### src/rtl/icd_pkg.sv
// Shared types and constants for the ICD SPI command sequencer.
// Header command codes, FSM states and the layout of the status byte.
package icd_pkg;

    typedef enum logic [1:0] {
        ICD_STATUS = 2'b00,
        ICD_WRITE  = 2'b01,
        ICD_READ   = 2'b10,
        ICD_RSVD   = 2'b11
    } icd_cmd_t;

    typedef enum logic [2:0] {
        ST_IDLE,
        ST_ADR0,
        ST_ADR1,
        ST_ADR2,
        ST_WDATA,
        ST_WBUS,
        ST_RBUS,
        ST_RDATA
    } icd_state_t;

    localparam int ICD_ADDR_BYTES       = 3;
    localparam int ICD_STAT_OVERRUN_BIT = 7;

    function automatic logic [7:0] icd_status_byte(input logic overrun);
        logic [7:0] s;
        s = 8'h00;
        s[ICD_STAT_OVERRUN_BIT] = overrun;
        return s;
    endfunction

endpackage

### src/rtl/icd_spi_sequencer.sv
// Decodes ICD SPI frames (status / bus write / bus read) into single-beat
// requests on an 8-bit bus-master port and loads responses into the SPI TX buffer.
module icd_spi_sequencer
    import icd_pkg::*;
#(
    parameter int ADDR_W = 24
) (
    input  logic              clk6x,
    input  logic              resetn,
    input  logic [7:0]        rx_byte_i,
    input  logic              rx_hdr_en_i,
    input  logic              rx_db_en_i,
    output logic [7:0]        tx_byte_o,
    output logic              tx_en_o,
    output logic              bus_req_o,
    output logic              bus_we_o,
    output logic [ADDR_W-1:0] bus_addr_o,
    output logic [7:0]        bus_wdata_o,
    input  logic [7:0]        bus_rdata_i,
    input  logic              bus_ack_i
);

    icd_state_t        state_q, state_nxt;
    icd_cmd_t          cmd_q, cmd_nxt;
    icd_cmd_t          pend_cmd_q, pend_cmd_nxt;
    logic              pend_vld_q, pend_vld_nxt;
    logic              ovr_q, ovr_nxt;
    logic [ADDR_W-1:0] addr_q, addr_nxt;
    logic [7:0]        wdata_q, wdata_nxt;
    logic              req_q, req_nxt;
    logic              we_q, we_nxt;
    logic [7:0]        tx_byte_q, tx_byte_nxt;
    logic              tx_en_q, tx_en_nxt;

    logic              busy;
    logic              pend_any;
    logic              hdr_go;
    icd_cmd_t          hdr_cmd;

    localparam logic [ADDR_W-1:0] ADDR_ONE = {{(ADDR_W-1){1'b0}}, 1'b1};

    // Replace address byte idx (0 = LSB) with b; bytes beyond the wire format are untouched.
    function automatic logic [ADDR_W-1:0] put_byte(input logic [ADDR_W-1:0] a,
                                                    input int idx,
                                                    input logic [7:0] b);
        logic [ADDR_W-1:0] r;
        r = a;
        for (int i = 0; i < ADDR_W; i++) begin
            if ((i / 8) == idx && idx < ICD_ADDR_BYTES) r[i] = b[i % 8];
        end
        return r;
    endfunction

    assign busy     = (state_q == ST_WBUS) || (state_q == ST_RBUS);
    assign pend_any = pend_vld_q || rx_hdr_en_i;

    always_comb begin
        state_nxt    = state_q;
        cmd_nxt      = cmd_q;
        pend_cmd_nxt = pend_cmd_q;
        pend_vld_nxt = pend_vld_q;
        ovr_nxt      = ovr_q;
        addr_nxt     = addr_q;
        wdata_nxt    = wdata_q;
        req_nxt      = req_q;
        we_nxt       = we_q;
        tx_byte_nxt  = tx_byte_q;
        tx_en_nxt    = 1'b0;
        hdr_go       = 1'b0;
        hdr_cmd      = ICD_STATUS;

        if (busy) begin
            // A request is outstanding: nothing aborts it, headers wait in the pending slot.
            if (rx_hdr_en_i) begin
                if (pend_vld_q) ovr_nxt = 1'b1;
                pend_vld_nxt = 1'b1;
                pend_cmd_nxt = icd_cmd_t'(rx_byte_i[7:6]);
            end
            if (rx_db_en_i) ovr_nxt = 1'b1;
            if (bus_ack_i && req_q) begin
                req_nxt  = 1'b0;
                addr_nxt = addr_q + ADDR_ONE;
                if (pend_any) begin
                    state_nxt = ST_IDLE;
                end else if (state_q == ST_WBUS) begin
                    state_nxt = ST_WDATA;
                end else begin
                    tx_byte_nxt = bus_rdata_i;
                    tx_en_nxt   = 1'b1;
                    state_nxt   = ST_RDATA;
                end
            end
        end else begin
            if (rx_hdr_en_i) begin
                hdr_go       = 1'b1;
                hdr_cmd      = icd_cmd_t'(rx_byte_i[7:6]);
                pend_vld_nxt = 1'b0;
            end else if (pend_vld_q) begin
                hdr_go       = 1'b1;
                hdr_cmd      = pend_cmd_q;
                pend_vld_nxt = 1'b0;
            end else if (rx_db_en_i) begin
                case (state_q)
                    ST_ADR0: begin
                        addr_nxt  = put_byte(addr_q, 0, rx_byte_i);
                        state_nxt = ST_ADR1;
                    end
                    ST_ADR1: begin
                        addr_nxt  = put_byte(addr_q, 1, rx_byte_i);
                        state_nxt = ST_ADR2;
                    end
                    ST_ADR2: begin
                        addr_nxt = put_byte(addr_q, 2, rx_byte_i);
                        if (cmd_q == ICD_WRITE) begin
                            state_nxt = ST_WDATA;
                        end else begin
                            req_nxt   = 1'b1;
                            we_nxt    = 1'b0;
                            state_nxt = ST_RBUS;
                        end
                    end
                    ST_WDATA: begin
                        wdata_nxt = rx_byte_i;
                        req_nxt   = 1'b1;
                        we_nxt    = 1'b1;
                        state_nxt = ST_WBUS;
                    end
                    ST_RDATA: begin
                        req_nxt   = 1'b1;
                        we_nxt    = 1'b0;
                        state_nxt = ST_RBUS;
                    end
                    default: ;
                endcase
            end

            if (hdr_go) begin
                case (hdr_cmd)
                    ICD_WRITE, ICD_READ: begin
                        cmd_nxt   = hdr_cmd;
                        state_nxt = ST_ADR0;
                    end
                    default: begin
                        tx_byte_nxt = icd_status_byte(ovr_q);
                        tx_en_nxt   = 1'b1;
                        ovr_nxt     = 1'b0;
                        state_nxt   = ST_IDLE;
                    end
                endcase
            end
        end
    end

    always_ff @(posedge clk6x) begin
        if (!resetn) begin
            state_q    <= ST_IDLE;
            cmd_q      <= ICD_STATUS;
            pend_cmd_q <= ICD_STATUS;
            pend_vld_q <= 1'b0;
            ovr_q      <= 1'b0;
            addr_q     <= '0;
            wdata_q    <= 8'h00;
            req_q      <= 1'b0;
            we_q       <= 1'b0;
            tx_byte_q  <= 8'h00;
            tx_en_q    <= 1'b0;
        end else begin
            state_q    <= state_nxt;
            cmd_q      <= cmd_nxt;
            pend_cmd_q <= pend_cmd_nxt;
            pend_vld_q <= pend_vld_nxt;
            ovr_q      <= ovr_nxt;
            addr_q     <= addr_nxt;
            wdata_q    <= wdata_nxt;
            req_q      <= req_nxt;
            we_q       <= we_nxt;
            tx_byte_q  <= tx_byte_nxt;
            tx_en_q    <= tx_en_nxt;
        end
    end

    assign tx_byte_o   = tx_byte_q;
    assign tx_en_o     = tx_en_q;
    assign bus_req_o   = req_q;
    assign bus_we_o    = we_q;
    assign bus_addr_o  = addr_q;
    assign bus_wdata_o = wdata_q;

endmodule

### config.mk
export PLATFORM = asap7
export DESIGN_NAME = icd_spi_sequencer
export DESIGN_NICKNAME = d
export VERILOG_FILES = /design/src/rtl/icd_pkg.sv /design/src/rtl/icd_spi_sequencer.sv
export SDC_FILE = /design/constraint.sdc
export NUM_CORES = 1
export LEC_CHECK = 0
export BUFFER_PORTS_ARGS = -buffer_cell BUFx2_ASAP7_75t_R
export CAP_MARGIN = 20
export CORE_ASPECT_RATIO = 0.7
export CORE_MARGIN = 1
export CORE_UTILIZATION = 25
export CORNER = TC
export CTS_CLUSTER_DIAMETER = 20
export DETAILED_ROUTE_END_ITERATION = 8
export PLACE_DENSITY = 0.5
export SLEW_MARGIN = 20
export SYNTH_ARGS = -nofsm -noshare
export SYNTH_HDL_FRONTEND = slang
export SYNTH_SLANG_ARGS = --single-unit
### constraint.sdc
# times in ps, capacitances in fF
create_clock -name clk6x -period 310 [get_ports clk6x]
set_input_delay 31 -clock clk6x [delete_from_list [all_inputs] [get_ports clk6x]]
set_output_delay 31 -clock clk6x [all_outputs]
set_load 2 [all_outputs]
**Yosys cells after proc, flatten, opt, wreduce, memory -nomap -nowiden**

Cells that the tools add are included.

- $add $sub $neg: 1
- Multipliers: 0
- Divide/modulo/power cells: 0
- $lt $le $gt $ge: 0
- Equality and inequality tests: 25
- Shift operators: 0
- Mux-type cells: 50
- Bitwise operators: 3
- Reduce and logical (&&, ||, !) cells: 26

Operator list:

| operator | count |
|---|---|
| $mux W24 | 5 |
| $pmux W24 S3 | 1 |
| $mux W8 | 6 |
| $add A24 B1 Y24 const B | 1 |
| $mux W1 | 23 |
| $mux W3 | 7 |
| $reduce_and A7 Y1 | 3 |
| $pmux W3 S5 | 1 |
| $reduce_and A5 Y1 | 3 |
| $ne A2 B2 Y1 const B | 7 |
| $eq A3 B3 Y1 const B | 4 |
| $reduce_and A6 Y1 | 2 |
| $mux W2 | 5 |
| $reduce_bool A2 Y1 | 5 |
| $ne A3 B3 Y1 const B | 3 |
| $reduce_bool A3 Y1 | 3 |
| $reduce_bool A7 Y1 | 1 |
| $eq A3 B2 Y1 const B | 2 |
| $ne A2 B1 Y1 const B | 3 |
| $ne A3 B1 Y1 const B | 2 |
| $eq A2 B1 Y1 const B | 2 |
| $reduce_and A2 Y1 | 2 |
| $reduce_and A4 Y1 | 1 |
| $reduce_or A2 Y1 | 2 |
| other kinds (8) | 11 |

- Register bits after elaboration: 52
- Latch bits: 0
- Memory bits (writable): 0
- ROM bits: 0
- Input bits: 21
- Logic and storage cells: 118
- Memories kept: 0

**Depth between registers and ports, before layout**

Gate-level depths: netlist (run 1).

- Depth after elaboration: 8
- Gate-level depth with buffers: 8

**Worst setup path before layout (run 1)**

No wires, ideal clock.

- Path kind: reg-to-reg
- From: register addr_q[0] (netlist: bus_addr_o[0])
- To: register addr_q[23] (netlist: bus_addr_o[23])
- Setup time: 20.1 ps
- Data arrival time: 258.3 ps
- Data required time: 289.9 ps
- Path slack: 31.6 ps
- Stages on the path, launching flop included: 7
- Clock period less this slack: 278.4 ps
- Path through: DFFHQNx1 > OR4x1 > BUFx6f > OR3x2 > OR4x1 > AOI22x1 > OA211x2

- Word-level cells in the longest chain between the ends: 3

RTL lines:

| what | line | source |
|---|---|---|
| start, declared | icd_spi_sequencer.sv:28 | `logic [ADDR_W-1:0] addr_q, addr_nxt;` |
| start signal, assigned | icd_spi_sequencer.sv:173 | `addr_q <= addr_nxt;` |
| $add A24 B1 Y24 | icd_spi_sequencer.sv:82 | `addr_nxt = addr_q + ADDR_ONE;` |
| $mux W24 | icd_spi_sequencer.sv:80 | `if (bus_ack_i && req_q) begin` |
| $mux W24 | icd_spi_sequencer.sv:72 | `if (busy) begin` |

No other way between the ends. The select of a mux whose other input is x is not followed.
A chain may end at the register's enable or synchronous reset.

**Worst setup path after layout (run 1)**

- From: register addr_q[3] (netlist: bus_addr_o[3])
- To: register addr_q[23] (netlist: bus_addr_o[23])

Same word-level chain as after synthesis.

==> flow_metrics.tcl, run 1 <==
set metrics [dict create \
    post_cts_resize_count 0 \
    end_kind "flop" \
    synthTopCellsByArea "DFFHQNx1, OA211x2, OA21x2" \
    arrival_ps 353 \
    critPathMaxStageDelay_ps 63 \
    die_w_um 18.5 \
    synth_area_per_cell_um2 0.120 \
    num_rows 42 \
    rsz0062_at_grt "false" \
    gpl.final_weighted_congestion 0.565 \
    min_period_over_period 0.951 \
    async_flop_share 0 \
    critical_path_class "reg2reg" \
    leakage_nw 54.7 \
    synthesis.area_um2 47.9 \
    drv_slew 0 \
    drt-total-wl_mm 1.29 \
    crit_fanout 8 \
    power_density_nw_per_um2 7360 \
    syn2layout_area_growth_pct 15.7 \
    postCtsHoldBufs 0 \
    cp_cell_sequence "OR4x1, OR3x2, OR4x1, OA21x2, OA211x2" \
    port_buffers 63 \
    post-cts-setup-buffers 0 \
    total_power_mw 0.408 \
    ys_seq_area_frac 0.316 \
    grt_max_degree 42 \
    slew_headroom 0.575 \
    drcViolationCount 0 \
    dr.pass1.iters 3 \
    utilization 0.297 \
    ys_types 38 \
    drv_cap 0 \
    synth_top_area_cell "DFFHQNx1" \
    clk_pin_slew_ps 30 \
    outcome "complete, no violations" \
    num-nets-final 482 \
    grt_pass1_wl_mm 1.95 \
    cts_buffer_depth 2 \
    coreArea_um2 187 \
    vias 4071 \
    wl_per_cell_um 2.37 \
    fmax_mhz 3390 \
    synth_top_cell_area_share 0.316 \
    yosys_warnings 1 \
    period_minus_slack_ps 295 \
    holdWs_ps 6.35 \
    clock_latency_ps 61 \
    cts-root-buf "BUFx4" \
    finalHoldViolCount 0 \
    numCtsBuffers 5 \
    fp.dieArea_um2 252 \
    fin_setup_tns_ps 0 \
    syn_nets 419 \
    cp_num_buf_inv 0 \
    drt-initial-drc-count 117 \
    die_y_um 13.6 \
    drive_gt1_frac 0.426 \
    viasPerCell 7.46 \
    io-pin-count 64 \
    cts_tree "built" \
    cts_sinks 52 \
    synth_seq_cells 52 \
    finalSetupViolations 0 \
    hold_path.class "in2reg" \
    antenna_left 0 \
    netlist_instances 398 \
    synthFlopType "DFFHQNx1" \
    grt_use_total 0.0615 \
    globalRouteOverflowTotal 0 \
    path_delay_family "simple AND/OR/NAND/NOR gates" \
    n_antenna_cell 0 \
    cts-htree-levels 2 \
    vdd_drop_max_mv 2.18 \
    hpwl_um 965 \
    max_slew.worst_pin.slew_ps 136 \
    dpl-instance-area_um2 54.3 \
    skew_ps 4.62 \
    cpMostUsedCell "OR4x1" \
    finalInstanceArea_um2 55.4 \
    start_util 0.257 \
    start_kind "flop" \
    grt_pass1_vias 3590 \
    critPathRequiredTime_ps 368 \
    slowest_stage "OR4x1" \
]
==> through the flow <==
step / setup slack [ps] / cells
after floorplan: 31.6 / 398
after detailed placement: 22.1 / 538
after global placement: 24.0 / 538
after global routing: 11.7 / 546
after CTS: 18.8 / 546
final: 15.1 / 546
==> cells in the mapped netlist, drive strengths merged (2+ instances only) <==
master and count:
NAND2 29, OR4 12, OR3 16, AOI21 7
BUF 27, OR2 8, AO22 3, AO221 7
OA21 29, AO21 21, OA211 36, AND4 2
NOR2 10, INV 53, AOI22 3, NOR3 3
AND5 10, XOR2 2, DFFHQN 52, OAI21 8
OR5 5, AND3 24, AO32 7, AND2 18
XNOR2 3
==> sequential cells by signal (all words and copies together) (netlist names) <==
name,count
bus_addr_o,24
bus_req_o,1
bus_wdata_o,8
bus_we_o,1
cmd_q,2
ovr_q,1
pend_cmd_q,2
pend_vld_q,1
state_q,3
tx_byte_o,8
tx_en_o,1
==> cell type report <==
| cell class | count | area (µm²) |
|---|---|---|
| Inverter | 53 | 2.35 |
| Clock buffer | 8 | 1.14 |
| Timing Repair Buffer | 83 | 6.34 |
| Multi-Input combinational cell | 266 | 28.0 |
| Sequential cell | 52 | 15.2 |
| Tap cell | 84 | 2.45 |
| Fill cell | 889 | 131 |
==> final timing paths <==
| check | startpoint | end | slack, ps | cells after the start |
|---|---|---|---|---|
| worst max-delay path | bus_addr_o[3] | bus_addr_o[23] | 15 | 5 |
| worst min-delay path | rx_byte_i[5] | bus_wdata_o[5] | 6 | 2 |
| worst max register to register | bus_addr_o[3] | bus_addr_o[23] | 15 | 5 |
| worst min register to register | bus_we_o | bus_we_o | 69 | 2 |
==> layer usage <==
metal	up-vias	track usage	part of all wire	wire [µm]
M7	-	0	0	0
M6	0	0	0	0
M5	0	0.0132	0.023	30
M4	37	0.0273	0.11	139
M3	249	0.0972	0.39	508
M2	2233	0.165	0.48	616
M1	1552	-	-	-
==> kinds of logic (layout without fill, tap and decap cells) <==
| family | after synthesis | in the layout | share of synthesized area |
|---|---|---|---|
| and+or+nand+nor | 137 | 137 | 0.276 |
| xor gates and xnor gates | 5 | 5 | 0.0167 |
| DFF | 52 | 52 | 0.316 |
| AOI/OAI and AO/OA | 124 | 124 | 0.291 |
| buffers and inverters | 80 | 144 | 0.0992 |
==> power breakdown <==
part	switching [mW]	leakage (nW)	internal (mW)
Combinational	0.0356	41.7	0.0277
Clock	0.0684	1.52	0.0705
Sequential	0.00323	11.4	0.203
==> layout by cell type, fill, tap and decap left out, drive strengths merged, types with 5 or more instances in the layout <==
master,instances
AO21,21
INV,53
OR2,8
OR4,12
AO221,7
AOI21,7
AND5,10
NAND2,29
OA21,29
OR5,5
AO32,7
OA211,36
AND2,18
OAI21,8
BUF,91
NOR2,10
AND3,24
DFFHQN,52
OR3,16
No activity file was read; power rests on OpenSTA's default activity.
==> run 2, diff against run 1 <==
--- a/config.mk
+++ b/config.mk
@@ -9,11 +9,12 @@
 export CAP_MARGIN = 20
 export CORE_ASPECT_RATIO = 0.7
 export CORE_MARGIN = 1
-export CORE_UTILIZATION = 25
+export CORE_UTILIZATION = 57
 export CORNER = TC
 export CTS_CLUSTER_DIAMETER = 20
 export DETAILED_ROUTE_END_ITERATION = 8
-export PLACE_DENSITY = 0.5
+export PLACE_DENSITY = 0.88
+export SKIP_LAST_GASP = 1
 export SLEW_MARGIN = 20
 export SYNTH_ARGS = -nofsm -noshare
 export SYNTH_HDL_FRONTEND = slang
==> run 2 against run 1 <==
  * Clock skew grew 0.89 ps
  * Setup slack lost 5.1 ps
  * Power shrank 0.23%
  * Sequential power is essentially flat
  * Combinational power shrank 1%
  * Utilization grew 37 points
  * Routed wire length shrank 15%
  * Non-clock buffer count shrank 1
  * Worst hold slack gained 0.65 ps
  * Die area shrank 50%
  * Final cell count shrank 5.5%
==> flow_metrics.tcl, run 2 (same netlist as run 1, synthesis figures left out) <==
set metrics [dict create \
    final_cell_mix "BUFx2, INVx1, DFFHQNx1" \
    antenna_left 0 \
    cts_buffer_depth 2 \
    period_minus_slack_ps 300 \
    cp_cell_sequence "OR4x1, OR3x2, OR4x1, OA21x2, OA211x2" \
    dpl_worst_slack_ps 17.6 \
    wl_per_cell_um 2.13 \
    num-nets-final 481 \
    slew_headroom 0.555 \
    postCtsHoldBufs 0 \
    vias 4142 \
    wl_m4_um 183 \
    post_cts_resize_count 0 \
    gpl.final_weighted_congestion 0.587 \
    crit_fanout 7 \
    setup_ws_ps 10.0 \
    die_w_um 13.0 \
    numCtsBuffers 5 \
    grt_pass1_vias 3689 \
    outcome "complete, no violations" \
    arrival_ps 356 \
    finalHoldViolCount 0 \
    fmax_mhz 3330 \
    critPathMaxStageDelay_ps 67 \
    io-pin-count 64 \
    cpMostUsedCell "OR4x1" \
    dr.pass1.iters 3 \
    drt-m2-wl_um 393 \
    syn2layout_area_growth_pct 14.0 \
    cts_sinks 52 \
    start_util 0.581 \
    grt_use_total 0.107 \
    post-cts-setup-buffers 0 \
    fin_setup_tns_ps 0 \
    drt-initial-drc-count 116 \
    slowest_stage "DFFHQNx1" \
    cts_tree "built" \
    fp.dieArea_um2 125 \
    coreArea_um2 82.5 \
    min_period_over_period 0.968 \
    grt_max_degree 42 \
    layout_commonest_cell "BUFx2" \
    cp_num_buf_inv 0 \
    total_power_mw 0.407 \
    holdWs_ps 7.00 \
    drcViolationCount 0 \
    rsz0062_at_grt "false" \
    num_rows 28 \
    hold_path.class "in2reg" \
    n_antenna_cell 0 \
    drive_gt1_frac 0.424 \
    viasPerCell 8.03 \
    clk_pin_slew_ps 31 \
    end_kind "flop" \
    leakage_nw 54.8 \
    port_buffers 63 \
    drv_slew 0 \
    hpwl_um 821 \
    finalSetupViolations 0 \
    die_y_um 9.67 \
    skew_ps 5.51 \
    globalRouteOverflowTotal 0 \
    drv_cap 0 \
    start_kind "flop" \
    cts-root-buf "BUFx4" \
    clock_latency_ps 60 \
    critPathRequiredTime_ps 366 \
    drt-total-wl_mm 1.10 \
    power_density_nw_per_um2 7460 \
    grt_pass1_wl_mm 1.73 \
    vdd_drop_max_mv 3.28 \
    critical_path_class "reg2reg" \
    max_slew.worst_pin.slew_ps 143 \
    cts-htree-levels 2 \
    route.m3.wl_um 491 \
    largest_register_ffs 24 \
    path_delay_family "simple AND/OR/NAND/NOR gates" \
]
-- run 2: cell type report --
| type | count | area [µm²] |
|---|---|---|
| clock buffers | 7 | 1.15 |
| flip-flops and latches | 52 | 15.2 |
| repair buffers | 82 | 6.31 |
| well taps | 56 | 1.63 |
| inverters | 53 | 2.35 |
| fillers | 410 | 27.8 |
| multi-input cells | 266 | 28.0 |
-- run 2: final timing paths --
check | from | endpoint | slack (ps) | cells past startpoint
setup / recovery | bus_addr_o[3] | bus_addr_o[23] | 10 | 5
hold / removal | rx_byte_i[1] | bus_wdata_o[1] | 7 | 2
setup reg to reg | bus_addr_o[3] | bus_addr_o[23] | 10 | 5
hold reg to reg | bus_addr_o[22] | bus_addr_o[22] | 70 | 2
-- run 2: power by group --
part,leakage (nW),switching [mW],internal (mW)
sequential,11.4,0.00339,0.203
combinational,41.7,0.0349,0.0276
clock,1.62,0.0636,0.0750
-- run 2: per-layer routing --
layer  part of all wire  global-route usage  up-vias
M7                    0                   0        -
M6                    0                   0        0
M5                0.028              0.0225        0
M4                 0.17              0.0412       43
M3                 0.45               0.202      385
M2                 0.36               0.257     2165
M1                    -                   -     1549
-- run 2: through the flow --
step           instances  utilization  cell area [µm²]
3_3_place_gp         509        0.648             53.5
6_report             516        0.662             54.6
5_1_grt              516        0.662             54.6
2_1_floorplan        398            -             47.9
3_5_place_dp         509        0.648             53.5
4_1_cts              516        0.662             54.6
